<file path="config.mk">
export PLATFORM = asap7
export DESIGN_NAME = axi_burst_addr_gen
export DESIGN_NICKNAME = d
export VERILOG_FILES = /design/src/rtl/axi_burst_addr_gen.sv
export SDC_FILE = /design/constraint.sdc
export NUM_CORES = 1
export LEC_CHECK = 0
export ABC_CLOCK_PERIOD_IN_PS = 690
export BUFFER_PORTS_ARGS = -buffer_cell BUFx4_ASAP7_75t_R
export CORE_UTILIZATION = 47
export CORNER = BC
export CTS_CLUSTER_DIAMETER = 5
export DETAILED_ROUTE_END_ITERATION = 10
export PLACE_DENSITY_LB_ADDON = 0.15
export SYNTH_ARGS = -nofsm -noshare
export SYNTH_HDL_FRONTEND = slang
export SYNTH_SLANG_ARGS = --single-unit
</file>
<file path="constraint.sdc">
# times in ps, capacitances in fF
create_clock -name clk_i -period 690 [get_ports clk_i]
set_input_delay 138 -clock clk_i [delete_from_list [all_inputs] [get_ports clk_i]]
set_output_delay 138 -clock clk_i [all_outputs]
set_load 5 [all_outputs]
</file>
<file path="src/rtl/axi_burst_addr_gen.sv">
// Expands one AXI AW/AR command into len+1 beats with FIXED/INCR/WRAP addressing,
// byte-lane strobes, last flag and a protocol-error flag; one burst in flight at a time.
//
// state | meaning
// IDLE  | cmd_ready_o high, waiting for a command handshake
// BURST | presenting beats 0..len, command port closed
module axi_burst_addr_gen #(
    parameter int ADDR_WIDTH = 32,
    parameter int DATA_WIDTH = 64,
    parameter int ID_WIDTH   = 4
) (
    input  logic                    clk_i,
    input  logic                    rst_ni,
    input  logic                    cmd_valid_i,
    output logic                    cmd_ready_o,
    input  logic [ID_WIDTH-1:0]     cmd_id_i,
    input  logic [ADDR_WIDTH-1:0]   cmd_addr_i,
    input  logic [7:0]              cmd_len_i,
    input  logic [2:0]              cmd_size_i,
    input  logic [1:0]              cmd_burst_i,
    output logic                    beat_valid_o,
    input  logic                    beat_ready_i,
    output logic [ID_WIDTH-1:0]     beat_id_o,
    output logic [ADDR_WIDTH-1:0]   beat_addr_o,
    output logic [7:0]              beat_idx_o,
    output logic [DATA_WIDTH/8-1:0] beat_strb_o,
    output logic                    beat_last_o,
    output logic                    beat_err_o
);
    localparam int NB     = DATA_WIDTH / 8;
    localparam int LOG2NB = $clog2(NB);
    localparam logic [ADDR_WIDTH-1:0] NB_MASK = ADDR_WIDTH'(NB - 1);
    localparam logic [ADDR_WIDTH-1:0] ONE     = ADDR_WIDTH'(1);
    localparam logic [1:0] B_FIXED = 2'b00;
    localparam logic [1:0] B_INCR  = 2'b01;
    localparam logic [1:0] B_WRAP  = 2'b10;

    typedef enum logic {IDLE = 1'b0, BURST = 1'b1} state_e;

    state_e                  state_q, state_d;
    logic                    valid_q, valid_d;
    logic [ID_WIDTH-1:0]     id_q, id_d;
    logic [ADDR_WIDTH-1:0]   addr_q, addr_d;
    logic [7:0]              idx_q, idx_d;
    logic [NB-1:0]           strb_q, strb_d;
    logic                    last_q, last_d;
    logic                    err_q, err_d;
    logic [ADDR_WIDTH-1:0]   cmd_addr_q, cmd_addr_d;
    logic [7:0]              len_q, len_d;
    logic [2:0]              size_q, size_d;
    logic [1:0]              burst_q, burst_d;

    logic [ADDR_WIDTH-1:0]   c_bytes, c_aligned, c_end;
    logic                    c_err;
    logic [ADDR_WIDTH-1:0]   b_bytes, b_incr, wrap_len, wrap_lo, next_addr;

    // Lanes from the (possibly unaligned) byte offset up to the end of the aligned S-byte slot.
    function automatic logic [NB-1:0] lane_mask(input logic [ADDR_WIDTH-1:0] a,
                                                input logic [2:0] sz);
        logic [ADDR_WIDTH-1:0] bytes;
        int lo;
        int hi;
        bytes = ONE << sz;
        lo    = int'(a & NB_MASK);
        hi    = int'((a & ~(bytes - ONE)) & NB_MASK) + int'(bytes) - 1;
        lane_mask = '0;
        for (int i = 0; i < NB; i++) begin
            if (i >= lo && i <= hi) lane_mask[i] = 1'b1;
        end
    endfunction

    always_comb begin
        c_bytes   = ONE << cmd_size_i;
        c_aligned = cmd_addr_i & ~(c_bytes - ONE);
        c_end     = c_aligned + ((ADDR_WIDTH'(cmd_len_i) + ONE) << cmd_size_i) - ONE;
        c_err = (int'(cmd_size_i) > LOG2NB)
              | (cmd_burst_i == 2'b11)
              | ((cmd_burst_i == B_WRAP) && !(cmd_len_i inside {8'd1, 8'd3, 8'd7, 8'd15}))
              | ((cmd_burst_i == B_WRAP) && ((cmd_addr_i & (c_bytes - ONE)) != '0))
              | ((cmd_burst_i == B_FIXED) && (cmd_len_i > 8'd15))
              | ((cmd_burst_i == B_INCR) && (((c_end ^ cmd_addr_i) >> 12) != '0));
    end

    always_comb begin
        b_bytes  = ONE << size_q;
        b_incr   = (addr_q & ~(b_bytes - ONE)) + b_bytes;
        wrap_len = (ADDR_WIDTH'(len_q) + ONE) << size_q;
        wrap_lo  = cmd_addr_q & ~(wrap_len - ONE);
        case (burst_q)
            B_FIXED: next_addr = cmd_addr_q;
            B_WRAP:  next_addr = (b_incr == wrap_lo + wrap_len) ? wrap_lo : b_incr;
            default: next_addr = b_incr;
        endcase
        if (err_q) next_addr = cmd_addr_q;
    end

    always_comb begin
        state_d    = state_q;
        valid_d    = valid_q;
        id_d       = id_q;
        addr_d     = addr_q;
        idx_d      = idx_q;
        strb_d     = strb_q;
        last_d     = last_q;
        err_d      = err_q;
        cmd_addr_d = cmd_addr_q;
        len_d      = len_q;
        size_d     = size_q;
        burst_d    = burst_q;
        case (state_q)
            IDLE: begin
                if (cmd_valid_i) begin
                    state_d    = BURST;
                    valid_d    = 1'b1;
                    id_d       = cmd_id_i;
                    addr_d     = cmd_addr_i;
                    idx_d      = 8'd0;
                    strb_d     = c_err ? '0 : lane_mask(cmd_addr_i, cmd_size_i);
                    last_d     = (cmd_len_i == 8'd0);
                    err_d      = c_err;
                    cmd_addr_d = cmd_addr_i;
                    len_d      = cmd_len_i;
                    size_d     = cmd_size_i;
                    burst_d    = cmd_burst_i;
                end
            end
            BURST: begin
                if (beat_ready_i) begin
                    if (last_q) begin
                        state_d = IDLE;
                        valid_d = 1'b0;
                        id_d    = '0;
                        addr_d  = '0;
                        idx_d   = 8'd0;
                        strb_d  = '0;
                        last_d  = 1'b0;
                        err_d   = 1'b0;
                    end else begin
                        idx_d  = idx_q + 8'd1;
                        addr_d = next_addr;
                        strb_d = err_q ? '0 : lane_mask(next_addr, size_q);
                        last_d = ((idx_q + 8'd1) == len_q);
                    end
                end
            end
            default: state_d = IDLE;
        endcase
    end

    always_ff @(posedge clk_i or negedge rst_ni) begin
        if (!rst_ni) begin
            state_q    <= IDLE;
            valid_q    <= 1'b0;
            id_q       <= '0;
            addr_q     <= '0;
            idx_q      <= 8'd0;
            strb_q     <= '0;
            last_q     <= 1'b0;
            err_q      <= 1'b0;
            cmd_addr_q <= '0;
            len_q      <= 8'd0;
            size_q     <= 3'd0;
            burst_q    <= 2'b00;
        end else begin
            state_q    <= state_d;
            valid_q    <= valid_d;
            id_q       <= id_d;
            addr_q     <= addr_d;
            idx_q      <= idx_d;
            strb_q     <= strb_d;
            last_q     <= last_d;
            err_q      <= err_d;
            cmd_addr_q <= cmd_addr_d;
            len_q      <= len_d;
            size_q     <= size_d;
            burst_q    <= burst_d;
        end
    end

    assign cmd_ready_o  = (state_q == IDLE);
    assign beat_valid_o = valid_q;
    assign beat_id_o    = id_q;
    assign beat_addr_o  = addr_q;
    assign beat_idx_o   = idx_q;
    assign beat_strb_o  = strb_q;
    assign beat_last_o  = last_q;
    assign beat_err_o   = err_q;
endmodule

</file>
==> results of run 1 <==
==> area by class of cell <==
class	count	area share (%)
multi-input cells	1189	66.0
inverters	120	2.64
repair buffers	133	6.67
clock inverters	6	0.659
well taps	144	2.11
flip-flops and latches	101	19.2
clock buffers	9	0.462
tie cells	101	2.22
==> what timing repair did <==
| action | in CTS | in global routing |
|---|---|---|
| setup buffers | 0 | 0 |
| hold buffers | 0 | 0 |
| endpoints found under the setup margin | 0 | 17 |
==> cell families (layout without fill, tap and decap cells) <==
| logic type | count (synthesis) | in the layout | share of synthesized area, % |
|---|---|---|---|
| other cells | 1 | 101 | 0.0238 |
| compound gates | 527 | 528 | 33.6 |
| xor+xnor | 98 | 98 | 8.56 |
| flops | 101 | 101 | 20.8 |
| fa+ha+maj | 2 | 2 | 0.143 |
| buf+inv | 234 | 268 | 7.77 |
| simple gates | 561 | 561 | 29.1 |
==> synthesized netlist by cell type (13+ instances only) <==
| cell | number | area (um^2) |
|---|---|---|
| AND4x1 | 32 | 3.27 |
| XOR2x2 | 14 | 2.25 |
| AO32x1 | 20 | 2.33 |
| INVx1 | 120 | 5.25 |
| OR5x1 | 18 | 2.10 |
| AO221x1 | 29 | 4.23 |
| NAND3x1 | 13 | 2.08 |
| DFFASRHQNx1 | 101 | 38.3 |
| AOI22x1 | 34 | 4.96 |
| AND2x2 | 56 | 4.90 |
| AOI21x1 | 20 | 2.33 |
| NAND2x1 | 94 | 8.22 |
| OR2x2 | 60 | 5.25 |
| OR3x1 | 73 | 6.39 |
| XNOR2x2 | 83 | 13.3 |
| OR4x1 | 41 | 4.18 |
| OA21x2 | 92 | 9.39 |
| NOR3x1 | 17 | 2.73 |
| AO21x1 | 162 | 14.2 |
| AND3x1 | 74 | 6.47 |
| OAI21x1 | 66 | 7.70 |
| OA211x2 | 34 | 3.97 |
| BUFx2 | 97 | 7.07 |
| NOR2x1 | 68 | 5.95 |
==> metrics by stage <==
stage,power [mW],utilization [%],instances,setup slack [ps]
6_report,3.15,51.9,1803,15.4
5_1_grt,3.24,51.9,1803,5.50
4_1_cts,3.12,51.9,1802,7.31
3_5_place_dp,2.99,51.3,1787,11.9
3_3_place_gp,2.98,51.3,1787,19.0
2_1_floorplan,2.65,-,1624,97.4
==> layer usage <==
metal / vias up / track usage, %
M7: - / 0.153
M1: 5697 / -
M5: 4 / 2.65
M6: 2 / 0
M3: 1090 / 26.9
M4: 119 / 2.92
M2: 8858 / 29.1
==> power by group <==
| part | internal (mW) | switching [mW] | total, mW |
|---|---|---|---|
| clock network | 0.0400 | 0.0923 | 0.132 |
| registers | 0.372 | 0.191 | 0.563 |
| logic | 1.19 | 1.26 | 2.45 |
| total | 1.60 | 1.54 | 3.15 |
==> worst paths after layout <==
path / end / slack (ps) / depth (start not counted)
worst max-delay path: beat_strb_o[1] / 15 / 21
worst min-delay path: beat_strb_o[0] / 39 / 1
worst max register to register: beat_strb_o[1] / 15 / 21
worst min register to register: beat_strb_o[0] / 39 / 1
max in group asynchronous: state_q / 513 / 1
min in group asynchronous: beat_addr_o[22] / 106 / 1
==> layout by cell type (no fill, tap or decap), types with 3 or more instances in the layout <==
master | Yosys | layout
OAI21x1 | 66 | 66
OR5x1 | 18 | 18
AO211x2 | 5 | 5
OAI22x1 | 5 | 5
OA22x2 | 6 | 6
BUFx3 | 8 | 24
AND5x1 | 10 | 10
AO32x1 | 20 | 20
DFFASRHQNx1 | 101 | 101
OA33x2 | 3 | 3
AOI221x1 | 3 | 3
CKINVDCx6p67 | 0 | 3
OA31x2 | 6 | 6
INVx1 | 120 | 120
AOI22x1 | 34 | 34
AO21x1 | 162 | 162
OR2x2 | 60 | 60
AO31x2 | 11 | 11
TIEHIx1 | 1 | 101
AND2x2 | 56 | 56
AO221x1 | 29 | 29
OA211x2 | 34 | 35
NOR2x1 | 68 | 68
NAND3x1 | 13 | 13
AOI21x1 | 20 | 20
AO22x1 | 11 | 11
XOR2x2 | 14 | 14
NAND2x1 | 94 | 93
OR3x1 | 73 | 73
AOI211x1 | 12 | 12
XNOR2x2 | 83 | 83
OA21x2 | 92 | 92
OR4x1 | 41 | 41
BUFx4 | 0 | 117
AND4x1 | 32 | 32
AND3x1 | 74 | 74
NOR3x1 | 17 | 17
==> flip-flops by register name, indices dropped and copies added (netlist names) <==
| register | flops |
|---|---|
| beat_addr_o | 32 |
| cmd_addr_q | 32 |
| beat_idx_o | 8 |
| beat_strb_o | 8 |
| len_q | 8 |
| beat_id_o | 4 |
| size_q | 3 |
| burst_q | 2 |
| beat_err_o | 1 |
| beat_last_o | 1 |
| beat_valid_o | 1 |
| state_q | 1 |
==> impl_metrics.py, run 1 <==
metrics = {
    "timing": {
        "hold_violations": 0,
        "setup_viol_count_final": 0,
        "slew_viol_final": 0,
        "relSlewSlack_pct": 23.3,
        "worst_slew_pin_slew_ps": 245,
        "fin_crit_ps": 675,
        "holdWs_ps": 38.8,
        "fin_skew_ps": 5.61,
        "fmax_mhz": 1480,
        "rsz0062_at_grt": "no",
        "period_share_pct": 97.8,
        "tns_ps": 0,
    },
    "cells_and_area": {
        "drive_gt1_share_pct": 32.2,
        "final_cell_area_um2": 199,
        "num-fill-cells": 2126,
        "multi_input_area_um2": 131,
        "n_antenna_cell": 0,
        "synthToLayoutAreaGrowth_pct": 8.28,
        "layout.nets": 1708,
        "regArea_um2": 38.3,
    },
    "min_path": {
        "holdCritStartpoint": "beat_strb_o[0]",
        "min_path_type": "register to register",
    },
    "detailed_routing": {
        "initialDrtViolationCount": 553,
        "ant_nets": 0,
        "vias_per_cell": 8.75,
        "top_layer_used": "M7",
        "route.m3.wl_mm": 2.62,
        "wl_m2_mm": 1.87,
        "drt-pass1-iter-count": 4,
        "drc": 0,
        "avgRoutedWirePerCell_um": 2.86,
        "finalWirelength_mm": 5.16,
        "dr_wl_m4_um": 522,
        "vias": 15770,
    },
    "critical_path": {
        "startpoint_type": "register",
        "worstSetupStartpoint": "size_q[0]",
        "cp_num_buf_inv": 4,
        "crit_path_top_delay_cell": "DFFASRHQNx1",
        "cpPeakStageDelay_ps": 57,
        "end_kind": "register",
        "cp.arrival_ps": 727,
        "worstSetupPathType": "register to register",
        "r2r_start": "size_q[0]",
        "cp_max_fo": 18,
        "cp.required_ps": 742,
        "path_cells": "BUFx6f -> INVx1 -> BUFx3 -> AO211x2 -> AO221x1 -> AND4x1 -> AND3x1 -> BUFx3 -> AND5x1 -> OA21x2 -> AO22x1 -> AO21x2 -> AO21x1 -> OR5x1 -> AND4x1 -> AND5x2 -> NAND2x2 -> AND4x1 -> OR5x1 -> OR5x1 -> OA211x2",
        "path_delay_family": "simple AND/OR/NAND/NOR gates",
    },
    "yosys": {
        "async_flop_share_pct": 100,
        "synthCells": 1524,
        "synth_cell_types": 51,
        "yosysWarnings": 1,
        "yosysSeqAreaShare_pct": 20.8,
        "synth-main-ff-cell": "DFFASRHQNx1",
        "syn_avg_cell_area_um2": 0.121,
        "ys_ff_latch": 101,
        "syn_area_um2": 184,
    },
    "clock_tree": {
        "cts_sinks": 101,
        "clk_pin_slew_ps": 24,
        "clk_path_buf_depth": 2,
        "post_cts_resized": 0,
        "root_buffer": "BUFx4",
        "htree_levels": 3,
        "clk_latency_ps": 56,
        "cts_tree": "built",
        "cts_buffers": 9,
    },
    "pwr": {
        "p_leak_nw": 112,
        "peakVddDrop_v": 0.00371,
        "power.density_nw_per_um2": 15800,
    },
    "placement": {
        "portBuffers": 108,
        "gp_routability_congestion": 0.634,
        "dpl_cell_area_um2": 197,
        "post-dp-hpwl_mm": 3.91,
    },
    "grt": {
        "grt_pass1_wl_mm": 7.69,
        "grt_max_degree": 102,
        "track_usage_pct": 12.7,
        "grt.overflow.total": 0,
        "first_global_vias": 13658,
    },
    "floorplanning": {
        "pin_count": 109,
        "placementRows": 72,
        "initial_core_util_pct": 48.0,
        "dieArea_um2": 474,
        "core_region_area_um2": 383,
        "die_h_um": 21.8,
        "dieWidth_um": 21.8,
    },
    "run": {
        "maxCapViolations": 0,
    },
    "outcome": {
        "outcome": "complete, no violations",
    },
}
(Power assumes the default switching activity.)
==> inputs of run 2 (changes only) <==
--- a/config.mk
+++ b/config.mk
@@ -6,11 +6,11 @@
 export NUM_CORES = 1
 export LEC_CHECK = 0
 export ABC_CLOCK_PERIOD_IN_PS = 690
-export BUFFER_PORTS_ARGS = -buffer_cell BUFx4_ASAP7_75t_R
 export CORE_UTILIZATION = 47
 export CORNER = BC
 export CTS_CLUSTER_DIAMETER = 5
 export DETAILED_ROUTE_END_ITERATION = 10
+export DONT_BUFFER_PORTS = 1
 export PLACE_DENSITY_LB_ADDON = 0.15
 export SYNTH_ARGS = -nofsm -noshare
 export SYNTH_HDL_FRONTEND = slang
==> impl_metrics.py, run 2 (same netlist as run 1, synthesis figures left out) <==
metrics = {
    "outcome": {
        "outcome": "complete, no violations",
    },
    "timing": {
        "rsz0062_at_grt": "no",
        "postLayoutSetupSlackWorst_ps": 14.3,
        "slew_viol_final": 0,
        "relSlewSlack_pct": 13.7,
        "fmax_mhz": 1480,
        "holdWs_ps": 38.8,
        "worst_slew_pin_slew_ps": 276,
        "tns_ps": 0,
        "fin_skew_ps": 5.55,
        "hold_violations": 0,
        "setup_viol_count_final": 0,
        "period_share_pct": 97.9,
        "fin_crit_ps": 676,
    },
    "grt": {
        "grt_max_degree": 102,
        "grtUsagem3_pct": 26.2,
        "grt.overflow.total": 0,
        "grt_use_m2_pct": 27.5,
        "grt_use_m4_pct": 4.07,
        "track_usage_pct": 12.4,
        "first_global_vias": 12955,
        "grt_pass1_wl_mm": 7.46,
        "busiest_layer": "M2",
    },
    "clock_tree": {
        "clk_pin_slew_ps": 28,
        "root_buffer": "BUFx4",
        "cts_tree": "built",
        "ctsHoldBuffers": 0,
        "clk_latency_ps": 57,
        "cts_buffers": 9,
        "cts_sinks": 101,
        "htree_levels": 3,
        "clk_path_buf_depth": 2,
    },
    "floorplanning": {
        "pin_count": 109,
        "dieArea_um2": 474,
        "initial_core_util_pct": 48.0,
        "die_h_um": 21.8,
        "core_region_area_um2": 383,
        "dieWidth_um": 21.8,
        "placementRows": 72,
    },
    "critical_path": {
        "worstSetupPathType": "register to register",
        "path_delay_family": "compound AO/OA/AOI/OAI gates",
        "cp.required_ps": 732,
        "cp_max_fo": 20,
        "crit_top_cell": "OA211x2",
        "crit_path_top_delay_cell": "DFFASRHQNx1",
        "path_cells": "BUFx3 -> OA21x2 -> OA22x2 -> OA211x2 -> OR4x1 -> OR3x2 -> OR4x1 -> OA211x2 -> AO22x1 -> AO21x2 -> AOI21x1 -> AO31x2 -> AND4x1 -> AND5x2 -> NAND2x2 -> OA211x2 -> BUFx6f -> OR2x2 -> AO21x1 -> AOI22x1",
        "end_kind": "register",
        "cpPeakStageDelay_ps": 64,
        "startpoint_type": "register",
        "cp.arrival_ps": 718,
        "cp_num_buf_inv": 2,
    },
    "cells_and_area": {
        "layout.nets": 1599,
        "layout_common_cells": "AO21x1 (162), INVx1 (119), DFFASRHQNx1 (101), TIEHIx1 (101), NAND2x1 (93)",
        "num-fill-cells": 2138,
        "synthToLayoutAreaGrowth_pct": 2.46,
        "n_antenna_cell": 0,
        "final_common_cell": "AO21x1",
        "drive_gt1_share_pct": 27.6,
    },
    "pwr": {
        "p_leak_nw": 104,
        "peakVddDrop_v": 0.00379,
        "total_power_mw": 3.02,
        "power.density_nw_per_um2": 16000,
    },
    "detailed_routing": {
        "vias": 15151,
        "avgRoutedWirePerCell_um": 2.97,
        "vias_per_cell": 8.94,
        "ant_nets": 0,
        "initialDrtViolationCount": 427,
        "drt-pass1-iter-count": 4,
        "drc": 0,
        "finalWirelength_mm": 5.03,
    },
    "placement": {
        "post-dp-hpwl_mm": 3.85,
        "gp_routability_congestion": 0.607,
        "pre_cts_slack_ps": 27.3,
        "portBuffers": 0,
    },
    "run": {
        "maxCapViolations": 0,
    },
    "min_path": {
        "min_path_type": "register to register",
    },
}
[run 2: changes by cell type in the layout (fill, tap and decap cells not counted), sizes merged]
cell / before / now
CKINVDC: 3 / 4
OA211: 35 / 34
BUF: 142 / 34
[run 2: what timing repair did]
action	in CTS	in global routing
resized for setup	0	1
setup endpoints to repair	0	3
setup buffers	0	2
[run 2: final cells by class]
class,instances,area (um^2),share of cell area (%)
flip-flops and latches,101,38.3,20.3
clock buffers,9,0.919,0.488
inverters,120,5.26,2.79
tie cells,101,4.42,2.35
repair buffers,25,2.30,1.22
well taps,144,4.20,2.23
multi-input cells,1188,131,69.7
clock inverters,7,1.68,0.890
[run 2: final timing paths]
kind                                 startpoint         endpoint  slack [ps]  depth (start not counted)
max in group asynchronous                rst_ni         len_q[0]         546                          0
min in group asynchronous                rst_ni  beat_addr_o[22]          60                          0
worst max-delay path                   len_q[2]  beat_addr_o[18]          14                         20
worst min register to register  beat_addr_o[31]  beat_addr_o[31]          39                          1
worst min-delay path            beat_addr_o[31]  beat_addr_o[31]          39                          1
worst max register to register         len_q[2]  beat_addr_o[18]          14                         20
[run 2: layer usage]
layer  vias to the layer above  wire length, um
M2                        8532             1790
M6                           0                0
M4                         114              553
M5                           2              145
M1                        5477                -
M7                           -                0
M3                        1026             2540
[run 2: worst register-to-register path: stages (launching register included)]
cell         delay, ps
DFFASRHQNx1         64
BUFx3               26
OA21x2              20
OA22x2              19
OA211x2             34
OR4x1               40
OR3x2               38
OR4x1               40
OA211x2             32
AO22x1              21
AO21x2              31
AOI21x1             38
AO31x2              26
AND4x1              25
AND5x2              43
NAND2x2             27
OA211x2             48
BUFx6f              32
OR2x2               29
AO21x1              16
AOI22x1             11
[run 2: metrics by stage]
step	area (um^2)	instances	utilization, %
floorplan	188	1624	-
global route	188	1695	49.1
global placement	186	1677	48.4
detailed placement	186	1677	48.4
finish	188	1695	49.1
CTS	188	1693	49.1
[run 2: where the power goes]
part	internal (mW)	leakage (nW)	total, mW	switching [mW]
clock	0.0430	1.41	0.143	0.0998
sequential	0.371	11.6	0.559	0.187
combinational	1.09	91.4	2.32	1.22
total	1.51	104	3.02	1.51
==> inputs of run 3 (changes only) <==
--- a/config.mk
+++ b/config.mk
@@ -6,11 +6,12 @@
 export NUM_CORES = 1
 export LEC_CHECK = 0
 export ABC_CLOCK_PERIOD_IN_PS = 690
-export CORE_UTILIZATION = 47
+export CORE_UTILIZATION = 35
 export CORNER = BC
 export CTS_CLUSTER_DIAMETER = 5
 export DETAILED_ROUTE_END_ITERATION = 10
 export DONT_BUFFER_PORTS = 1
+export GPL_TIMING_DRIVEN = 0
 export PLACE_DENSITY_LB_ADDON = 0.15
 export SYNTH_ARGS = -nofsm -noshare
 export SYNTH_HDL_FRONTEND = slang
==> impl_metrics.py, run 3 (same netlist as run 1, synthesis figures left out) <==
metrics = {
    "clock_tree": {
        "clk_latency_ps": 48,
        "cts_tree": "built",
        "clk_path_buf_depth": 2,
        "htree_levels": 3,
        "ctsHoldBuffers": 0,
        "clk_pin_slew_ps": 18,
        "cts_sinks": 101,
        "cts_buffers": 9,
        "post_cts_resized": 0,
        "root_buffer": "BUFx8",
        "cts_setup_buffers": 0,
    },
    "floorplanning": {
        "pin_count": 109,
        "core_region_area_um2": 518,
        "die_h_um": 24.9,
        "placementRows": 84,
        "dieWidth_um": 24.9,
        "dieArea_um2": 621,
        "initial_core_util_pct": 35.5,
    },
    "timing": {
        "period_share_pct": 96.8,
        "hold_violations": 0,
        "slew_viol_final": 0,
        "tns_ps": 0,
        "fin_skew_ps": 5.30,
        "worst_slew_pin_slew_ps": 175,
        "setup_viol_count_final": 0,
        "rsz0062_at_grt": "no",
        "fmax_mhz": 1500,
        "relSlewSlack_pct": 45.5,
        "fin_crit_ps": 668,
    },
    "detailed_routing": {
        "vias": 15705,
        "vias_per_cell": 8.69,
        "initialDrtViolationCount": 338,
        "ant_nets": 0,
        "finalWirelength_mm": 5.79,
        "drt-pass1-iter-count": 4,
        "drc": 0,
        "avgRoutedWirePerCell_um": 3.20,
    },
    "placement": {
        "portBuffers": 0,
        "dpl.cell_count": 1792,
        "post-dp-hpwl_mm": 4.58,
        "gp_routability_congestion": 0.608,
    },
    "critical_path": {
        "cp_max_fo": 10,
        "cp.arrival_ps": 699,
        "end_kind": "register",
        "cp.required_ps": 721,
        "worstSetupPathType": "register to register",
        "startpoint_type": "register",
    },
    "cells_and_area": {
        "stdcell_count": 1807,
        "layout_common_cells": "AO21x1 (162), INVx1 (120), DFFASRHQNx1 (101), TIEHIx1 (101), BUFx2 (98)",
        "final_common_cell": "AO21x1",
        "multi_input_area_um2": 131,
        "n_antenna_cell": 0,
        "drive_gt1_share_pct": 31.4,
        "num-fill-cells": 2674,
        "layout.nets": 1688,
        "regArea_um2": 38.3,
        "synthToLayoutAreaGrowth_pct": 6.24,
    },
    "pwr": {
        "power.density_nw_per_um2": 16000,
        "p_leak_nw": 110,
        "peakVddDrop_v": 0.00351,
    },
    "grt": {
        "grt_max_degree": 102,
        "grt_pass1_wl_mm": 8.34,
        "grt.overflow.total": 0,
        "first_global_vias": 13726,
        "track_usage_pct": 11.0,
    },
    "min_path": {
        "min_path_type": "register to register",
    },
    "outcome": {
        "outcome": "complete, no violations",
    },
    "run": {
        "maxCapViolations": 0,
    },
}
==> run 3: power breakdown <==
part | total [mW] | switching, mW | internal, mW
clock network | 0.158 | 0.0867 | 0.0717
registers | 0.497 | 0.125 | 0.372
logic | 2.46 | 1.34 | 1.13
total | 3.12 | 1.55 | 1.57
==> run 3: per-stage QoR <==
stage	worst slack (ps)	power [mW]	hold WS, ps	util [%]	instance area (um^2)
detailed placement	33.3	2.95	38.5	37.3	193
global route	8.82	3.23	39.6	37.7	195
global placement	34.1	2.94	38.2	37.3	193
finish	21.9	3.12	38.9	37.7	195
floorplan	97.4	2.65	37.2	-	188
CTS	27.7	3.11	38.8	37.7	195
==> run 3: metal layers <==
metal | track usage (%) | vias up | wire, um
M1 | - | 5653 | -
M2 | 25.5 | 8997 | 2250
M7 | 0 | - | 0
M5 | 1.85 | 0 | 142
M6 | 0 | 0 | 0
M4 | 3.49 | 110 | 572
M3 | 22.6 | 945 | 2820
==> run 3: path summary, 6_finish.rpt <==
check | startpoint | endpoint | slack [ps] | depth (start not counted)
worst max-delay path | len_q[1] | beat_addr_o[23] | 22 | 23
worst min-delay path | beat_addr_o[31] | beat_addr_o[31] | 39 | 1
worst max register to register | len_q[1] | beat_addr_o[23] | 22 | 23
worst min register to register | beat_addr_o[31] | beat_addr_o[31] | 39 | 1
max in group asynchronous | rst_ni | beat_idx_o[2] | 564 | 0
min in group asynchronous | rst_ni | beat_addr_o[21] | 74 | 0
==> run 3: critical path, stage by stage (launching register included) <==
cell and delay (ps):
DFFASRHQNx1 61, BUFx6f 26, OA21x2 20, OA22x2 20, OA211x2 27, BUFx6f 15, OR4x1 39, OR3x2 39
OR4x1 39, OA211x2 32, AO22x1 21, AO21x2 22, BUFx6f 18, AOI21x1 30, AO31x2 25, AND4x1 24
AND5x2 43, NAND2x2 15, OA211x2 24, BUFx2 21, BUFx3 25, OR2x2 22, AO21x1 17, AOI22x1 11
==> run 3: layout make-up <==
class | count | share of cell area, %
flip-flops and latches | 101 | 19.6
well taps | 168 | 2.51
inverters | 120 | 2.69
clock buffers | 11 | 0.933
plain buffers | 114 | 4.62
tie cells | 101 | 2.26
clock inverters | 4 | 0.194
multi-input cells | 1188 | 67.2
